$ cat src/rtl/chan_sel_pkg.sv
// Shared types and helpers for the N-channel coordinate selector.
// Holds the selection-mode encoding and the derived index-width rule.
package chan_sel_pkg;

    typedef enum logic {
        SEL_DIRECT = 1'b0,
        SEL_SCAN   = 1'b1
    } sel_mode_t;

    localparam int MAX_NCH = 16;

    // Index width for n channels; never below one bit.
    function automatic int sel_w(input int n);
        return (n <= 2) ? 1 : $clog2(n);
    endfunction

endpackage

$ cat src/rtl/chan_sel_pipe_if.sv
// Bundle between the coordinate producers and the selector/consumer side.
// Valid/ready: a word moves on the output when out_valid and out_ready are both high at a rising edge.
interface chan_sel_pipe_if
    import chan_sel_pkg::*;
#(
    parameter int WIDTH = 11,
    parameter int NCH   = 4
);
    localparam int SELW = sel_w(NCH);

    logic                   mode;
    logic [SELW-1:0]        sel_in;
    logic [NCH*WIDTH-1:0]   in_bus;
    logic [NCH-1:0]         in_valid;
    logic                   out_ready;
    logic [WIDTH-1:0]       out_data;
    logic [SELW-1:0]        out_ch;
    logic                   out_valid;
    logic [NCH-1:0]         in_taken;
    logic                   sel_err;
    sel_mode_t              dbg_state;
    logic [SELW-1:0]        dbg_rr_ptr;

    modport master (
        output mode, sel_in, in_bus, in_valid, out_ready,
        input  out_data, out_ch, out_valid, in_taken, sel_err, dbg_state, dbg_rr_ptr
    );

    modport slave (
        input  mode, sel_in, in_bus, in_valid, out_ready,
        output out_data, out_ch, out_valid, in_taken, sel_err, dbg_state, dbg_rr_ptr
    );

endinterface

$ cat src/rtl/rr_pick.sv
// Combinational rotated-priority picker: first requester at or after ptr_i, wrapping mod NCH.
// Works for any NCH, not only powers of two.
module rr_pick
    import chan_sel_pkg::*;
#(
    parameter  int NCH  = 4,
    localparam int SELW = sel_w(NCH)
) (
    input  logic [NCH-1:0]  req_i,
    input  logic [SELW-1:0] ptr_i,
    output logic [NCH-1:0]  gnt_oh_o,
    output logic [SELW-1:0] gnt_idx_o,
    output logic            any_o
);

    int              j;
    logic [SELW-1:0] jj;

    always_comb begin
        gnt_oh_o  = '0;
        gnt_idx_o = '0;
        any_o     = 1'b0;
        j         = 0;
        jj        = '0;
        for (int i = 0; i < NCH; i++) begin
            // ptr_i is always below NCH, so one subtraction is enough to wrap.
            j = int'(ptr_i) + i;
            if (j >= NCH) j = j - NCH;
            jj = j[SELW-1:0];
            if (!any_o && req_i[jj]) begin
                any_o        = 1'b1;
                gnt_oh_o[jj] = 1'b1;
                gnt_idx_o    = jj;
            end
        end
    end

endmodule

$ cat src/rtl/chan_sel_pipe.sv
// Registered N-channel selector: direct index or round-robin scan into a one-word valid/ready stage.
// Mode is registered, so a mode change takes effect on the cycle after it is presented.
module chan_sel_pipe
    import chan_sel_pkg::*;
#(
    parameter  int WIDTH = 11,
    parameter  int NCH   = 4,
    localparam int SELW  = sel_w(NCH)
) (
    input  logic           clk,
    input  logic           rst_n,
    chan_sel_pipe_if.slave bus
);

    localparam int              LAST_I  = NCH - 1;
    localparam logic [SELW:0]   NCH_W   = NCH[SELW:0];
    localparam logic [SELW-1:0] LAST_CH = LAST_I[SELW-1:0];

    if (NCH < 2 || NCH > MAX_NCH) begin : g_bad_nch
        $error("chan_sel_pipe: NCH out of range");
    end

    sel_mode_t        state_q, state_d;
    logic [SELW-1:0]  rr_ptr_q, rr_ptr_d;
    logic [WIDTH-1:0] out_data_q, out_data_d;
    logic [SELW-1:0]  out_ch_q, out_ch_d;
    logic             out_valid_q, out_valid_d;
    logic             sel_err_q, sel_err_d;

    logic [NCH-1:0]   gnt_oh, dir_oh, cap_oh, in_taken;
    logic [SELW-1:0]  gnt_idx, cap_idx;
    logic [WIDTH-1:0] cap_data;
    logic             gnt_any, slot_free, sel_ok, capture;

    rr_pick #(.NCH(NCH)) u_pick (
        .req_i     (bus.in_valid),
        .ptr_i     (rr_ptr_q),
        .gnt_oh_o  (gnt_oh),
        .gnt_idx_o (gnt_idx),
        .any_o     (gnt_any)
    );

    // Direct-mode request decode; an out-of-range index matches no channel.
    always_comb begin
        dir_oh = '0;
        sel_ok = ({1'b0, bus.sel_in} < NCH_W);
        for (int k = 0; k < NCH; k++) begin
            dir_oh[k] = (bus.sel_in == SELW'(k)) && bus.in_valid[k];
        end
    end

    always_comb begin
        state_d     = sel_mode_t'(bus.mode);
        rr_ptr_d    = rr_ptr_q;
        out_data_d  = out_data_q;
        out_ch_d    = out_ch_q;
        out_valid_d = out_valid_q;
        sel_err_d   = sel_err_q;
        cap_data    = '0;
        slot_free   = !out_valid_q || bus.out_ready;

        if (state_q == SEL_SCAN) begin
            cap_oh  = gnt_oh;
            cap_idx = gnt_idx;
            capture = slot_free && gnt_any;
        end else begin
            cap_oh  = dir_oh;
            cap_idx = bus.sel_in;
            capture = slot_free && (|dir_oh);
        end

        for (int k = 0; k < NCH; k++) begin
            cap_data = cap_data | ({WIDTH{cap_oh[k]}} & bus.in_bus[k*WIDTH +: WIDTH]);
        end

        if (slot_free) begin
            out_valid_d = capture;
            if (capture) begin
                out_data_d = cap_data;
                out_ch_d   = cap_idx;
            end
        end

        if (state_q == SEL_DIRECT && slot_free && !sel_ok) sel_err_d = 1'b1;

        if (state_q == SEL_SCAN && capture) begin
            rr_ptr_d = (gnt_idx == LAST_CH) ? '0 : gnt_idx + SELW'(1);
        end
        // Entering scan always restarts the rotation at channel 0.
        if (state_q == SEL_DIRECT && state_d == SEL_SCAN) rr_ptr_d = '0;

        in_taken = capture ? cap_oh : '0;
    end

    always_ff @(posedge clk) begin
        if (!rst_n) begin
            state_q     <= SEL_DIRECT;
            rr_ptr_q    <= '0;
            out_data_q  <= '0;
            out_ch_q    <= '0;
            out_valid_q <= 1'b0;
            sel_err_q   <= 1'b0;
        end else begin
            state_q     <= state_d;
            rr_ptr_q    <= rr_ptr_d;
            out_data_q  <= out_data_d;
            out_ch_q    <= out_ch_d;
            out_valid_q <= out_valid_d;
            sel_err_q   <= sel_err_d;
        end
    end

    assign bus.out_data   = out_data_q;
    assign bus.out_ch     = out_ch_q;
    assign bus.out_valid  = out_valid_q;
    assign bus.sel_err    = sel_err_q;
    assign bus.in_taken   = in_taken;
    assign bus.dbg_state  = state_q;
    assign bus.dbg_rr_ptr = rr_ptr_q;

endmodule

$ cat src/flat_wrapper.sv
// flat-port wrapper written by rule: the top's interface ports become plain ports
module chan_sel_pipe_flat import chan_sel_pkg::*;
#(
    parameter  int WIDTH = 11,
    parameter  int NCH   = 4,
    localparam int SELW  = sel_w(NCH)
)
  (clk, rst_n, bus_mode, bus_sel_in, bus_in_bus, bus_in_valid, bus_out_ready, bus_out_data, bus_out_ch, bus_out_valid, bus_in_taken, bus_sel_err, bus_dbg_state, bus_dbg_rr_ptr);
  chan_sel_pipe_if #(.WIDTH(WIDTH), .NCH(NCH)) bus_i ();
  input  logic clk;
  input  logic rst_n;
  input wire logic [$bits(bus_i.mode)-1:0] bus_mode;
  input wire logic [$bits(bus_i.sel_in)-1:0] bus_sel_in;
  input wire logic [$bits(bus_i.in_bus)-1:0] bus_in_bus;
  input wire logic [$bits(bus_i.in_valid)-1:0] bus_in_valid;
  input wire logic [$bits(bus_i.out_ready)-1:0] bus_out_ready;
  output wire logic [$bits(bus_i.out_data)-1:0] bus_out_data;
  output wire logic [$bits(bus_i.out_ch)-1:0] bus_out_ch;
  output wire logic [$bits(bus_i.out_valid)-1:0] bus_out_valid;
  output wire logic [$bits(bus_i.in_taken)-1:0] bus_in_taken;
  output wire logic [$bits(bus_i.sel_err)-1:0] bus_sel_err;
  output wire logic [$bits(bus_i.dbg_state)-1:0] bus_dbg_state;
  output wire logic [$bits(bus_i.dbg_rr_ptr)-1:0] bus_dbg_rr_ptr;
  assign bus_i.mode = bus_mode;
  assign bus_i.sel_in = bus_sel_in;
  assign bus_i.in_bus = bus_in_bus;
  assign bus_i.in_valid = bus_in_valid;
  assign bus_i.out_ready = bus_out_ready;
  assign bus_out_data = bus_i.out_data;
  assign bus_out_ch = bus_i.out_ch;
  assign bus_out_valid = bus_i.out_valid;
  assign bus_in_taken = bus_i.in_taken;
  assign bus_sel_err = bus_i.sel_err;
  assign bus_dbg_state = bus_i.dbg_state;
  assign bus_dbg_rr_ptr = bus_i.dbg_rr_ptr;
  chan_sel_pipe #(.WIDTH(WIDTH), .NCH(NCH)) u_core (.clk(clk), .rst_n(rst_n), .bus(bus_i));
endmodule
$ cat config.mk
export PLATFORM = ihp-sg13g2
export DESIGN_NAME = chan_sel_pipe_flat
export DESIGN_NICKNAME = d
export VERILOG_FILES = /design/src/rtl/chan_sel_pkg.sv /design/src/rtl/chan_sel_pipe_if.sv /design/src/rtl/rr_pick.sv /design/src/rtl/chan_sel_pipe.sv /design/src/flat_wrapper.sv
export SDC_FILE = /design/constraint.sdc
export NUM_CORES = 1
export LEC_CHECK = 0
export BUFFER_PORTS_ARGS = -buffer_cell sg13g2_buf_2
export CAP_MARGIN = 30
export CORE_MARGIN = 20
export CORE_UTILIZATION = 40
export DETAILED_ROUTE_END_ITERATION = 7
export GPL_ROUTABILITY_DRIVEN = 0
export PLACE_DENSITY = 0.81
export SLEW_MARGIN = 15
export SYNTH_ARGS = -nofsm -noshare
export SYNTH_HDL_FRONTEND = slang
export SYNTH_SLANG_ARGS = --single-unit
$ cat constraint.sdc
create_clock -name clk -period 1 [get_ports clk]
set_input_delay 0.05 -clock clk [delete_from_list [all_inputs] [get_ports clk]]
set_output_delay 0.05 -clock clk [all_outputs]
set_load 0.03 [all_outputs]
==> summary.md, run 1 <==
| Metric | Value |
|---|---|
| Status | finished, violations left |
| Failing checks | negative setup slack |
| Cell Count Post-Placement | 353 |
| P_leak | 197 nW |
| GRT Util Overall | 0.0851 |
| CP endpoint kind | register |
| Residual overflow from global routing | 0 |
| Mapped Cells | 212 |
| Number of vias per cell | 6.07 |
| Peak supply drop | 2.67 mV |
| Worst clock skew | 0.00990 ns |
| Worst reg2reg path depth | 9 |
| Final Instance Count excl. Fillers | 384 |
| Worst Path Max Fanout | 7 |
| Clock power share | 0.170 |
| Worst Max-Slew Pin Slew | 0.251 ns |
| Simple-Gate Fraction of Synth Area | 0.274 |
| Hold Path End | u_core.bus.dbg_state |
| Internal power | 0.00157 W |
| Post-Syn Area | 2950 um^2 |
| Root Buffer | buf_4 |
| Critical R2R Launch | u_core.bus.dbg_rr_ptr[1] |
| Clock tree buffer depth | 2 |
| DRC viols | 0 |
| Layer with the highest usage | Metal2 |
| Worst r2r dst | u_core.bus.out_data[3] |
| Critical Path RT | 1.06 ns |
| GR Layer Usage Metal2 | 0.230 |
| Avg Inst Size Synth | 13.9 um^2 |
| Unrepaired setup endpoints after global routing | true |
| Type of the most critical hold path | in2reg |
| 1st-pass router iterations | 4 |
| Area contributors post-synth | dfrbpq_1 28%, o21ai_1 8.9%, a221oi_1 6.4% |
| DRT antenna net count | 0 |
| H-tree depth | 2 |
| Grt Metal4 use | 0.000602 |
| Compound-gate portion of the synthesized area | 0.306 |
| Top post-synthesis cells by count | 29 x o21ai_1, 17 x dfrbpq_1, 14 x a21oi_1, 14 x a22oi_1, 14 x nand2_1 |
| Post-route cell area | 4680 um^2 |
| N_diodes | 0 |
| Die area | 15800 um^2 |
| Reg2Reg Setup Slack | -0.31 ns |
| Slew HR | 0.900 |
| Share of post-route cells with drive strength above 1 | 0.414 |
| Hold Path Depth | 2 |
| Port bufs | 74 |
| Crit path DAT | 1.37 ns |
| First-pass GRT wire length | 15.0 mm |
| Largest family of logic cells by synthesized area | compound AO/OA/AOI/OAI gates |
| Reg power frac | 0.477 |
| Max Freq | 0.764 GHz |
| Hpwl dp | 7.64 mm |
| Synth Register Bits | 17 |
| Fin crit period | 1.31 ns |
| Number of tap instances | 0 |
| Final hold slack | 0.0301 ns |
| Count of pins over their slew limit | 0 |
| WL final | 10.3 mm |
| Final Hold Fails | 0 |
| Largest net degree at the start of global routing | 9 |
| DIE HEIGHT | 126 um |
| Finish-stage setup viols | 17 |
| Number of library cell types mapped by synthesis | 38 |
| Final Util | 0.659 |
| Register area share after synthesis | 0.283 |
| Pins over their fanout limit | 0 |
| Crit path launch type | register |
| Core outline area | 7110 um^2 |
| Switching Share | 0.280 |
| Initial antenna violation count | 0 |
| Post-synthesis mux area share | 0 |
| Final worst setup slack | -0.309 ns |
| Mean routed wirelength per cell | 26.8 um |
| Io pins | 76 |
| DR vias | 2330 |
| Vias in the first global route | 2280 |
| Main synth FF type | dfrbpq_1 |
| Period utilization | 1.31 |
| P_sw | 0.000614 W |
| Hold bufs inserted after CTS | 0 |
| CTS Sinks | 17 |
| Cts bufs inserted | 5 |
| Nets | 437 |
| XOR/XNOR share of the synthesized area | 0 |
| Area leader, netlist | dfrbpq_1 |
| TritonCTS clock tree | done |
| Clock transition at the registers of the reported paths | 0.05 ns |
| Max cap viols | 0 |
| Clock latency on the worst-skew pair | 0.19 ns |
| Die W | 126 um |
| Total power divided by cell area | 467 nW/um^2 |
| Combinational share of power | 0.353 |
| Metal3 usage | 0.124 |
| Hold Startpoint | bus_mode |
| Initial Util | 0.415 |
| Worst slack, placed | -0.183 ns |
| Crit Path Class | reg2reg |
| Starting DRT DRC Count | 165 |
| Area Growth Syn to Fin | 58.9% |
| Count leader, synth | o21ai_1 |
| Num rows | 22 |
| Ys Warns | 1 |
| Synth top area share | 0.283 |
| Placed cell area | 4090 um^2 |
[sequential cells by signal, summed over array words and instances (netlist names)]
register and count:
u_core.bus.dbg_rr_ptr 2, u_core.bus.dbg_state 1, u_core.bus.out_ch 2, u_core.bus.out_data 11, u_core.bus.out_valid 1
[power by group through the flow]
stage / logic [W] / clock network, W / registers (W)
after floorplan: 0.000325 / 0 / 0.00111
after global placement: 0.000614 / 0 / 0.00105
after detailed placement: 0.000629 / 0 / 0.00105
after CTS: 0.000708 / 0.000375 / 0.00104
after global routing: 0.000824 / 0.000399 / 0.00105
final: 0.000773 / 0.000373 / 0.00104
[stage by stage]
stage / setup TNS, ns / power, W
after floorplan: -1.16 / 0.00143
after global placement: -1.92 / 0.00166
after detailed placement: -2.08 / 0.00168
after CTS: -3.32 / 0.00213
after global routing: -5.80 / 0.00227
final: -4.33 / 0.00219
[worst max-delay path by stage]
stage / from / end / slack (ns) / depth (start not counted)
2_1_floorplan: u_core.bus.dbg_rr_ptr[1] / u_core.bus.out_data[1] / -0.11 / 8
3_3_place_gp: u_core.bus.dbg_rr_ptr[1] / u_core.bus.out_data[6] / -0.18 / 8
3_5_place_dp: u_core.bus.dbg_state / u_core.bus.out_data[3] / -0.18 / 8
4_1_cts: u_core.bus.dbg_rr_ptr[1] / bus_in_taken[3] / -0.23 / 7
5_1_grt: u_core.bus.dbg_rr_ptr[1] / u_core.bus.out_data[5] / -0.37 / 9
6_report: u_core.bus.dbg_rr_ptr[1] / u_core.bus.out_data[3] / -0.31 / 9
[cell families after synthesis]
family	Yosys count
compound gates	82
buf+inv	28
flops	17
other cells	2
simple gates	83
[routing by layer]
metal / share of wire / wire [um]
Metal2: 0.52 / 5340
Metal3: 0.42 / 4290
Metal4: 0.064 / 661
Metal5: 0.00087 / 9
[what timing repair did]
item | 4_1_cts | 5_1_grt
pin swaps | 15 | 26
setup buffers | 23 | 7
resized for setup | 25 | 20
endpoints found under the setup margin | 20 | 20
[worst max-delay path, cell delays in order (launching register included)]
cell and delay (ns):
dfrbpq_2 0.23, buf_2 0.09, nor2b_2 0.09, buf_1 0.07, and4_2 0.10, buf_4 0.09
o21ai_1 0.09, nand4_1 0.11, a221oi_1 0.20, a21oi_2 0.10
[layout make-up]
type / count / area, um^2
inverters: 9 / 59.9
fillers: 329 / 2420
clock buffers: 5 / 72.6
multi-input cells: 165 / 1790
tie cells: 18 / 131
repair buffers: 167 / 1770
flip-flops and latches: 17 / 840
clock inverters: 3 / 16.3
[cell usage in the layout, fill, tap and decap left out, types with 3 or more instances in the layout]
| cell | instances |
|---|---|
| buf_2 | 86 |
| buf_1 | 54 |
| o21ai_1 | 29 |
| tiehi | 17 |
| buf_8 | 16 |
| a21oi_2 | 15 |
| a22oi_1 | 14 |
| nand2_1 | 14 |
| buf_4 | 14 |
| a221oi_1 | 13 |
| dfrbpq_1 | 13 |
| nand3_1 | 12 |
| nand4_1 | 11 |
| inv_1 | 10 |
| a21oi_1 | 8 |
| nor2b_1 | 8 |
| and2_1 | 6 |
| nor2_1 | 4 |
| nor3_2 | 4 |
| nor2_2 | 4 |
| dfrbpq_2 | 4 |
| nand2b_1 | 3 |
| nand2b_2 | 3 |
(Power assumes the default switching activity.)
==> run 2, diff against run 1 <==
--- a/config.mk
+++ b/config.mk
@@ -7,11 +7,13 @@
 export LEC_CHECK = 0
 export BUFFER_PORTS_ARGS = -buffer_cell sg13g2_buf_2
 export CAP_MARGIN = 30
+export CELL_PAD_IN_SITES_DETAIL_PLACEMENT = 0
+export CELL_PAD_IN_SITES_GLOBAL_PLACEMENT = 1
 export CORE_MARGIN = 20
-export CORE_UTILIZATION = 40
+export CORE_UTILIZATION = 34
 export DETAILED_ROUTE_END_ITERATION = 7
 export GPL_ROUTABILITY_DRIVEN = 0
-export PLACE_DENSITY = 0.81
+export PLACE_DENSITY = 0.85
 export SLEW_MARGIN = 15
 export SYNTH_ARGS = -nofsm -noshare
 export SYNTH_HDL_FRONTEND = slang
==> run 2 against run 1 <==
Against the previous run:
- the run still ends with negative setup slack unresolved
- flip-flop and latch count stayed put
- design area is 0.19% higher
- combinational power is 2% higher
- sequential share of layout area hardly changed
- worst hold slack worse by 0.0019 ns
- largest cell class is now non-clock buffers
==> summary.md, run 2 (same netlist as run 1, synthesis figures left out) <==
| Metric | Value |
|---|---|
| Io pins | 76 (unchanged) |
| CP endpoint kind | output pin (was register) |
| Hold Startpoint | bus_mode (unchanged) |
| Hold bufs inserted after CTS | 0 (unchanged) |
| Core outline area | 8050 um^2 (was 7110 um^2) |
| Max Freq | 0.740 GHz (was 0.764 GHz) |
| Die W | 133 um (was 126 um) |
| Status | finished, violations left (unchanged) |
| Initial antenna violation count | 0 (unchanged) |
| GRT Util Overall | 0.0705 (was 0.0851) |
| Final Power | 0.00219 W (about the same) |
| Final hold slack | 0.0281 ns (was 0.0301 ns) |
| Clock latency on the worst-skew pair | 0.18 ns (was 0.19 ns) |
| P_leak | 245 nW (was 197 nW) |
| Failing checks | negative setup slack (unchanged) |
| Setup crit start | u_core.bus.dbg_rr_ptr[1] (unchanged) |
| Critical Path RT | 0.95 ns (was 1.06 ns) |
| Wire length on Metal3 | 3.91 mm (was 4.29 mm) |
| Worst slack, placed | -0.202 ns (was -0.183 ns) |
| Root Buffer | buf_4 (unchanged) |
| Critical R2R Launch | u_core.bus.dbg_rr_ptr[1] (unchanged) |
| Fin crit period | 1.35 ns (was 1.31 ns) |
| Final worst setup slack | -0.351 ns (was -0.309 ns) |
| Worst Path Max Fanout | 5 (was 7) |
| CTS Sinks | 17 (unchanged) |
| Number of tap instances | 0 (unchanged) |
| Crit path launch type | register (unchanged) |
| Mean routed wirelength per cell | 25.1 um (was 26.8 um) |
| Most frequent cells in the layout | 85 x buf_2, 46 x buf_1, 29 x o21ai_1 (was 86 x buf_2, 54 x buf_1, 29 x o21ai_1) |
| Hpwl dp | 7.51 mm (was 7.64 mm) |
| Total power divided by cell area | 466 nW/um^2 (was 467 nW/um^2) |
| Max cap viols | 0 (unchanged) |
| DRT antenna net count | 0 (unchanged) |
| Area Growth Syn to Fin | 59.2% (was 58.9%) |
| Port bufs | 74 (unchanged) |
| H-tree depth | 2 (unchanged) |
| DR vias | 2132 (was 2330) |
| Pins over their fanout limit | 0 (unchanged) |
| Finish-stage setup viols | 19 (was 17) |
| Max reg flops | 11 (unchanged) |
| Initial Util | 0.366 (was 0.415) |
| Clock transition at the registers of the reported paths | 0.04 ns (was 0.05 ns) |
| Cts bufs inserted | 5 (unchanged) |
| Num rows | 23 (was 22) |
| Largest net degree at the start of global routing | 9 (unchanged) |
| WL final | 9.48 mm (was 10.3 mm) |
| Multi-input logic area | 1790 um^2 (about the same) |
| Sequential cell area | 840 um^2 (unchanged) |
| Crit path DAT | 1.30 ns (was 1.37 ns) |
| Slew HR | 0.907 (was 0.900) |
| Peak supply drop | 5.18 mV (was 2.67 mV) |
| Clock tree buffer depth | 2 (unchanged) |
| Residual overflow from global routing | 0 (unchanged) |
| Worst Max-Slew Pin Slew | 0.232 ns (was 0.251 ns) |
| N_diodes | 0 (unchanged) |
| Crit Path Class | reg2out (was reg2reg) |
| Share of post-route cells with drive strength above 1 | 0.424 (was 0.414) |
| 1st-pass router iterations | 4 (unchanged) |
| TritonCTS clock tree | done (unchanged) |
| DIE HEIGHT | 133 um (was 126 um) |
| Unrepaired setup endpoints after global routing | true (unchanged) |
| Count of pins over their slew limit | 0 (unchanged) |
| Type of the most critical hold path | in2reg (unchanged) |
| DRC viols | 0 (unchanged) |
| Worst clock skew | 0.00489 ns (was 0.00990 ns) |
| Commonest non-fill, non-tap cell in the layout | buf_2 (unchanged) |
| Number of vias per cell | 5.66 (was 6.07) |
| Starting DRT DRC Count | 110 (was 165) |
| Fillers | 473 (was 329) |
| DR WL Metal4 | 432 um (was 661 um) |
| Die area | 17700 um^2 (was 15800 um^2) |
| Nets | 430 (was 437) |
| Vias in the first global route | 2158 (was 2280) |
| Period utilization | 1.35 (was 1.31) |
| First-pass GRT wire length | 13.9 mm (was 15.0 mm) |
| Final Hold Fails | 0 (unchanged) |
| Metal2 wire length | 5.13 mm (was 5.34 mm) |
run 2: repair_timing:
action	CTS	global route
resized for setup	16	32
setup buffers	14	7
setup endpoints to repair	19	20
pin swaps	9	23
run 2: power breakdown:
| part | switching [W] | total (W) | internal (W) |
|---|---|---|---|
| combinational | 0.000394 | 0.000788 | 0.000394 |
| sequential | 0.0000277 | 0.00104 | 0.00101 |
| clock | 0.000168 | 0.000361 | 0.000193 |
run 2: through the flow:
| stage | setup TNS (ns) | utilization | cells | cell area [um^2] |
|---|---|---|---|---|
| final | -5.19 | 0.583 | 377 | 4690 |
| after floorplan | -1.16 | - | 228 | 3100 |
| after global routing | -6.33 | 0.583 | 377 | 4690 |
| after detailed placement | -2.80 | 0.515 | 352 | 4150 |
| after CTS | -4.53 | 0.557 | 374 | 4480 |
| after global placement | -2.03 | 0.515 | 352 | 4150 |
run 2: critical path, cell delays in order (launching register included):
cell and delay (ns):
dfrbpq_2 0.22, buf_1 0.08, nor2b_2 0.12, buf_1 0.09
a22oi_1 0.08, nor4_2 0.13, or4_1 0.14, and3_2 0.17
buf_8 0.08
run 2: layout make-up:
type / count / share of cell area
Inverter: 9 / 0.0124
Sequential cell: 17 / 0.179
Timing Repair Buffer: 160 / 0.382
Multi-Input combinational cell: 165 / 0.380
Clock buffer: 5 / 0.0155
Clock inverter: 3 / 0.00348
Tie cell: 18 / 0.0278
run 2: routing by layer:
metal	vias up	part of all wire	GRT usage
Metal4	0	0.046	0.000800
Metal5	-	0	0
Metal2	947	0.54	0.188
Metal3	73	0.41	0.104
Metal1	1112	-	-
run 2: path summary, 6_finish.rpt:
| kind | cells past startpoint | slack, ns | end |
|---|---|---|---|
| worst min register to register | 2 | 0.35 | u_core.bus.out_data[0] |
| worst min-delay path | 2 | 0.03 | u_core.bus.dbg_state |
| worst max register to register | 10 | -0.33 | u_core.bus.out_data[8] |
| worst max-delay path | 8 | -0.35 | bus_in_taken[3] |
==> run 3, diff against run 2 <==
--- a/config.mk
+++ b/config.mk
@@ -5,15 +5,15 @@
 export SDC_FILE = /design/constraint.sdc
 export NUM_CORES = 1
 export LEC_CHECK = 0
-export BUFFER_PORTS_ARGS = -buffer_cell sg13g2_buf_2
 export CAP_MARGIN = 30
 export CELL_PAD_IN_SITES_DETAIL_PLACEMENT = 0
 export CELL_PAD_IN_SITES_GLOBAL_PLACEMENT = 1
 export CORE_MARGIN = 20
-export CORE_UTILIZATION = 34
+export CORE_UTILIZATION = 40
 export DETAILED_ROUTE_END_ITERATION = 7
+export DONT_BUFFER_PORTS = 1
 export GPL_ROUTABILITY_DRIVEN = 0
-export PLACE_DENSITY = 0.85
+export PLACE_DENSITY = 0.8
 export SLEW_MARGIN = 15
 export SYNTH_ARGS = -nofsm -noshare
 export SYNTH_HDL_FRONTEND = slang
==> run 3 against run 2 <==
Against the previous run:
- the flow still finishes with violations (negative setup slack)
- critical path type unchanged
- critical endpoint unchanged
- via count down 14%
- sequential share of layout area up 2.8 points
- first-iteration DRC count up 3.6%
- largest power group unchanged
==> summary.md, run 3 (same netlist as run 1, synthesis figures left out) <==
| Metric | Value |
|---|---|
| CP endpoint kind | output pin (unchanged) |
| Pins over their fanout limit | 0 (unchanged) |
| Port bufs | 0 (was 74) |
| Max cap viols | 0 (unchanged) |
| Final Hold Fails | 0 (unchanged) |
| Unrepaired setup endpoints after global routing | true (unchanged) |
| Max Freq | 0.769 GHz (was 0.740 GHz) |
| Share of post-route cells with drive strength above 1 | 0.277 (was 0.424) |
| Final hold slack | 0.0000231 ns (was 0.0281 ns) |
| Die area | 15800 um^2 (was 17700 um^2) |
| Mean routed wirelength per cell | 28.0 um (was 25.1 um) |
| DIE HEIGHT | 126 um (was 133 um) |
| Crit Path Class | reg2out (unchanged) |
| Nets | 349 (was 430) |
| Io pins | 76 (unchanged) |
| Clock latency on the worst-skew pair | 0.19 ns (was 0.18 ns) |
| Wire length on Metal3 | 3.71 mm (was 3.91 mm) |
| Setup TNS | -3.64 ns (was -5.19 ns) |
| Fillers | 419 (was 473) |
| TritonCTS clock tree | done (unchanged) |
| WL final | 8.30 mm (was 9.48 mm) |
| Hpwl dp | 6.56 mm (was 7.51 mm) |
| Starting DRT DRC Count | 114 (was 110) |
| Die W | 126 um (was 133 um) |
| GRT Util Overall | 0.0718 (was 0.0705) |
| Metal2 wire length | 4.45 mm (was 5.13 mm) |
| Root Buffer | buf_4 (unchanged) |
| Count of pins over their slew limit | 0 (unchanged) |
| Final Util | 0.570 (was 0.583) |
| Max reg flops | 11 (unchanged) |
| Residual overflow from global routing | 0 (unchanged) |
| Number of vias per cell | 6.18 (was 5.66) |
| Status | finished, violations left (unchanged) |
| Core outline area | 7110 um^2 (was 8050 um^2) |
| Cts bufs inserted | 5 (unchanged) |
| Vias in the first global route | 1844 (was 2158) |
| Clock tree buffer depth | 2 (unchanged) |
| 1st-pass router iterations | 4 (unchanged) |
| N_diodes | 0 (unchanged) |
| H-tree depth | 2 (unchanged) |
| Fin crit period | 1.30 ns (was 1.35 ns) |
| Area Growth Syn to Fin | 37.4% (was 59.2%) |
| CTS Sinks | 17 (unchanged) |
| First-pass GRT wire length | 12.6 mm (was 13.9 mm) |
| Worst Path Max Fanout | 6 (was 5) |
| DR vias | 1828 (was 2132) |
| Worst Max-Slew Pin Slew | 0.243 ns (was 0.232 ns) |
| Final worst setup slack | -0.300 ns (was -0.351 ns) |
| Failing checks | negative setup slack (unchanged) |
| Most frequent cells in the layout | 35 x buf_1, 29 x o21ai_1, 19 x buf_8 (was 85 x buf_2, 46 x buf_1, 29 x o21ai_1) |
| Type of the most critical hold path | in2reg (unchanged) |
| Commonest non-fill, non-tap cell in the layout | buf_1 (was buf_2) |
| Worst clock skew | 0.00563 ns (was 0.00489 ns) |
| Num rows | 22 (was 23) |
| P_leak | 219 nW (was 245 nW) |
| Initial Util | 0.415 (was 0.366) |
| Sequential cell area | 840 um^2 (unchanged) |
| Period utilization | 1.30 (was 1.35) |
| DRT antenna net count | 0 (unchanged) |
| Slew HR | 0.903 (was 0.907) |
| Clock transition at the registers of the reported paths | 0.04 ns (about the same) |
| Critical Path RT | 0.95 ns (about the same) |
| Total power divided by cell area | 494 nW/um^2 (was 466 nW/um^2) |
| DRC viols | 0 (unchanged) |
| Finish-stage setup viols | 18 (was 19) |
| Crit path launch type | register (unchanged) |
| Crit path DAT | 1.25 ns (was 1.30 ns) |
| Peak supply drop | 3.11 mV (was 5.18 mV) |
| Largest net degree at the start of global routing | 16 (was 9) |
| DR WL Metal4 | 135 um (was 432 um) |
| Multi-input logic area | 1790 um^2 (about the same) |
| Initial antenna violation count | 0 (unchanged) |
| Number of tap instances | 0 (unchanged) |
[run 3: changes by cell type in the layout (fill, tap and decap cells not counted), moves of 4 or more]
| cell | previous run | this run |
|---|---|---|
| buf_1 | 46 | 35 |
| buf_4 | 12 | 8 |
| dlygate4sd3_1 | 0 | 12 |
| nand2_2 | 1 | 8 |
| nand2_1 | 14 | 7 |
| buf_2 | 85 | 7 |
[run 3: critical path, cell delays in order (launching register included)]
cell	delay [ns]
dfrbpq_2	0.23
nor2b_2	0.11
buf_1	0.07
a221oi_1	0.21
a21o_2	0.19
buf_8	0.08
and3_2	0.19
[run 3: final timing paths]
kind | start | to | slack [ns] | depth (start not counted)
min reg2reg | u_core.bus.out_ch[0] | u_core.bus.out_ch[0] | 0.44 | 2
max reg2reg | u_core.bus.dbg_rr_ptr[1] | u_core.bus.out_data[0] | -0.26 | 8
min | bus_in_bus[36] | u_core.bus.out_data[3] | 0.00002 | 2
max | u_core.bus.dbg_rr_ptr[1] | bus_in_taken[3] | -0.30 | 6
[run 3: what timing repair did]
| action | 4_1_cts | 5_1_grt |
|---|---|---|
| hold buffers | 12 | 0 |
| endpoints found under the hold margin | 17 | 0 |
| endpoints found under the setup margin | 18 | 20 |
| resized for setup | 28 | 14 |
| setup buffers | 17 | 3 |
| cloned | 0 | 0 |
| pin swaps | 35 | 20 |
[run 3: through the flow]
step / cells / cell area (um^2) / setup WS, ns / total power [W]
after detailed placement: 256 / 3320 / -0.197 / 0.00152
after floorplan: 228 / 3100 / -0.107 / 0.00143
after global routing: 296 / 4050 / -0.359 / 0.00208
after CTS: 291 / 3900 / -0.283 / 0.00198
after global placement: 256 / 3320 / -0.183 / 0.00151
final: 296 / 4050 / -0.300 / 0.00200
[run 3: final cells by class]
type                       instances  area share
clock inverter                     3     0.00403
timing repair buffer              79       0.282
inverter                           9      0.0143
clock buffer                       5      0.0179
multi-input combinational        165       0.442
tie                               18      0.0323
sequential                        17       0.207
[run 3: layer usage]
layer / track usage / vias up / share of wire
Metal1: - / 960 / -
Metal2: 0.185 / 829 / 0.54
Metal3: 0.112 / 39 / 0.45
Metal4: 0 / 0 / 0.016
Metal5: 0 / - / 0
[run 3: report_power, final]
| part | internal [W] | total, W | switching (W) |
|---|---|---|---|
| Clock | 0.000192 | 0.000356 | 0.000163 |
| Combinational | 0.000289 | 0.000542 | 0.000253 |
| Sequential | 0.00101 | 0.00110 | 0.0000909 |
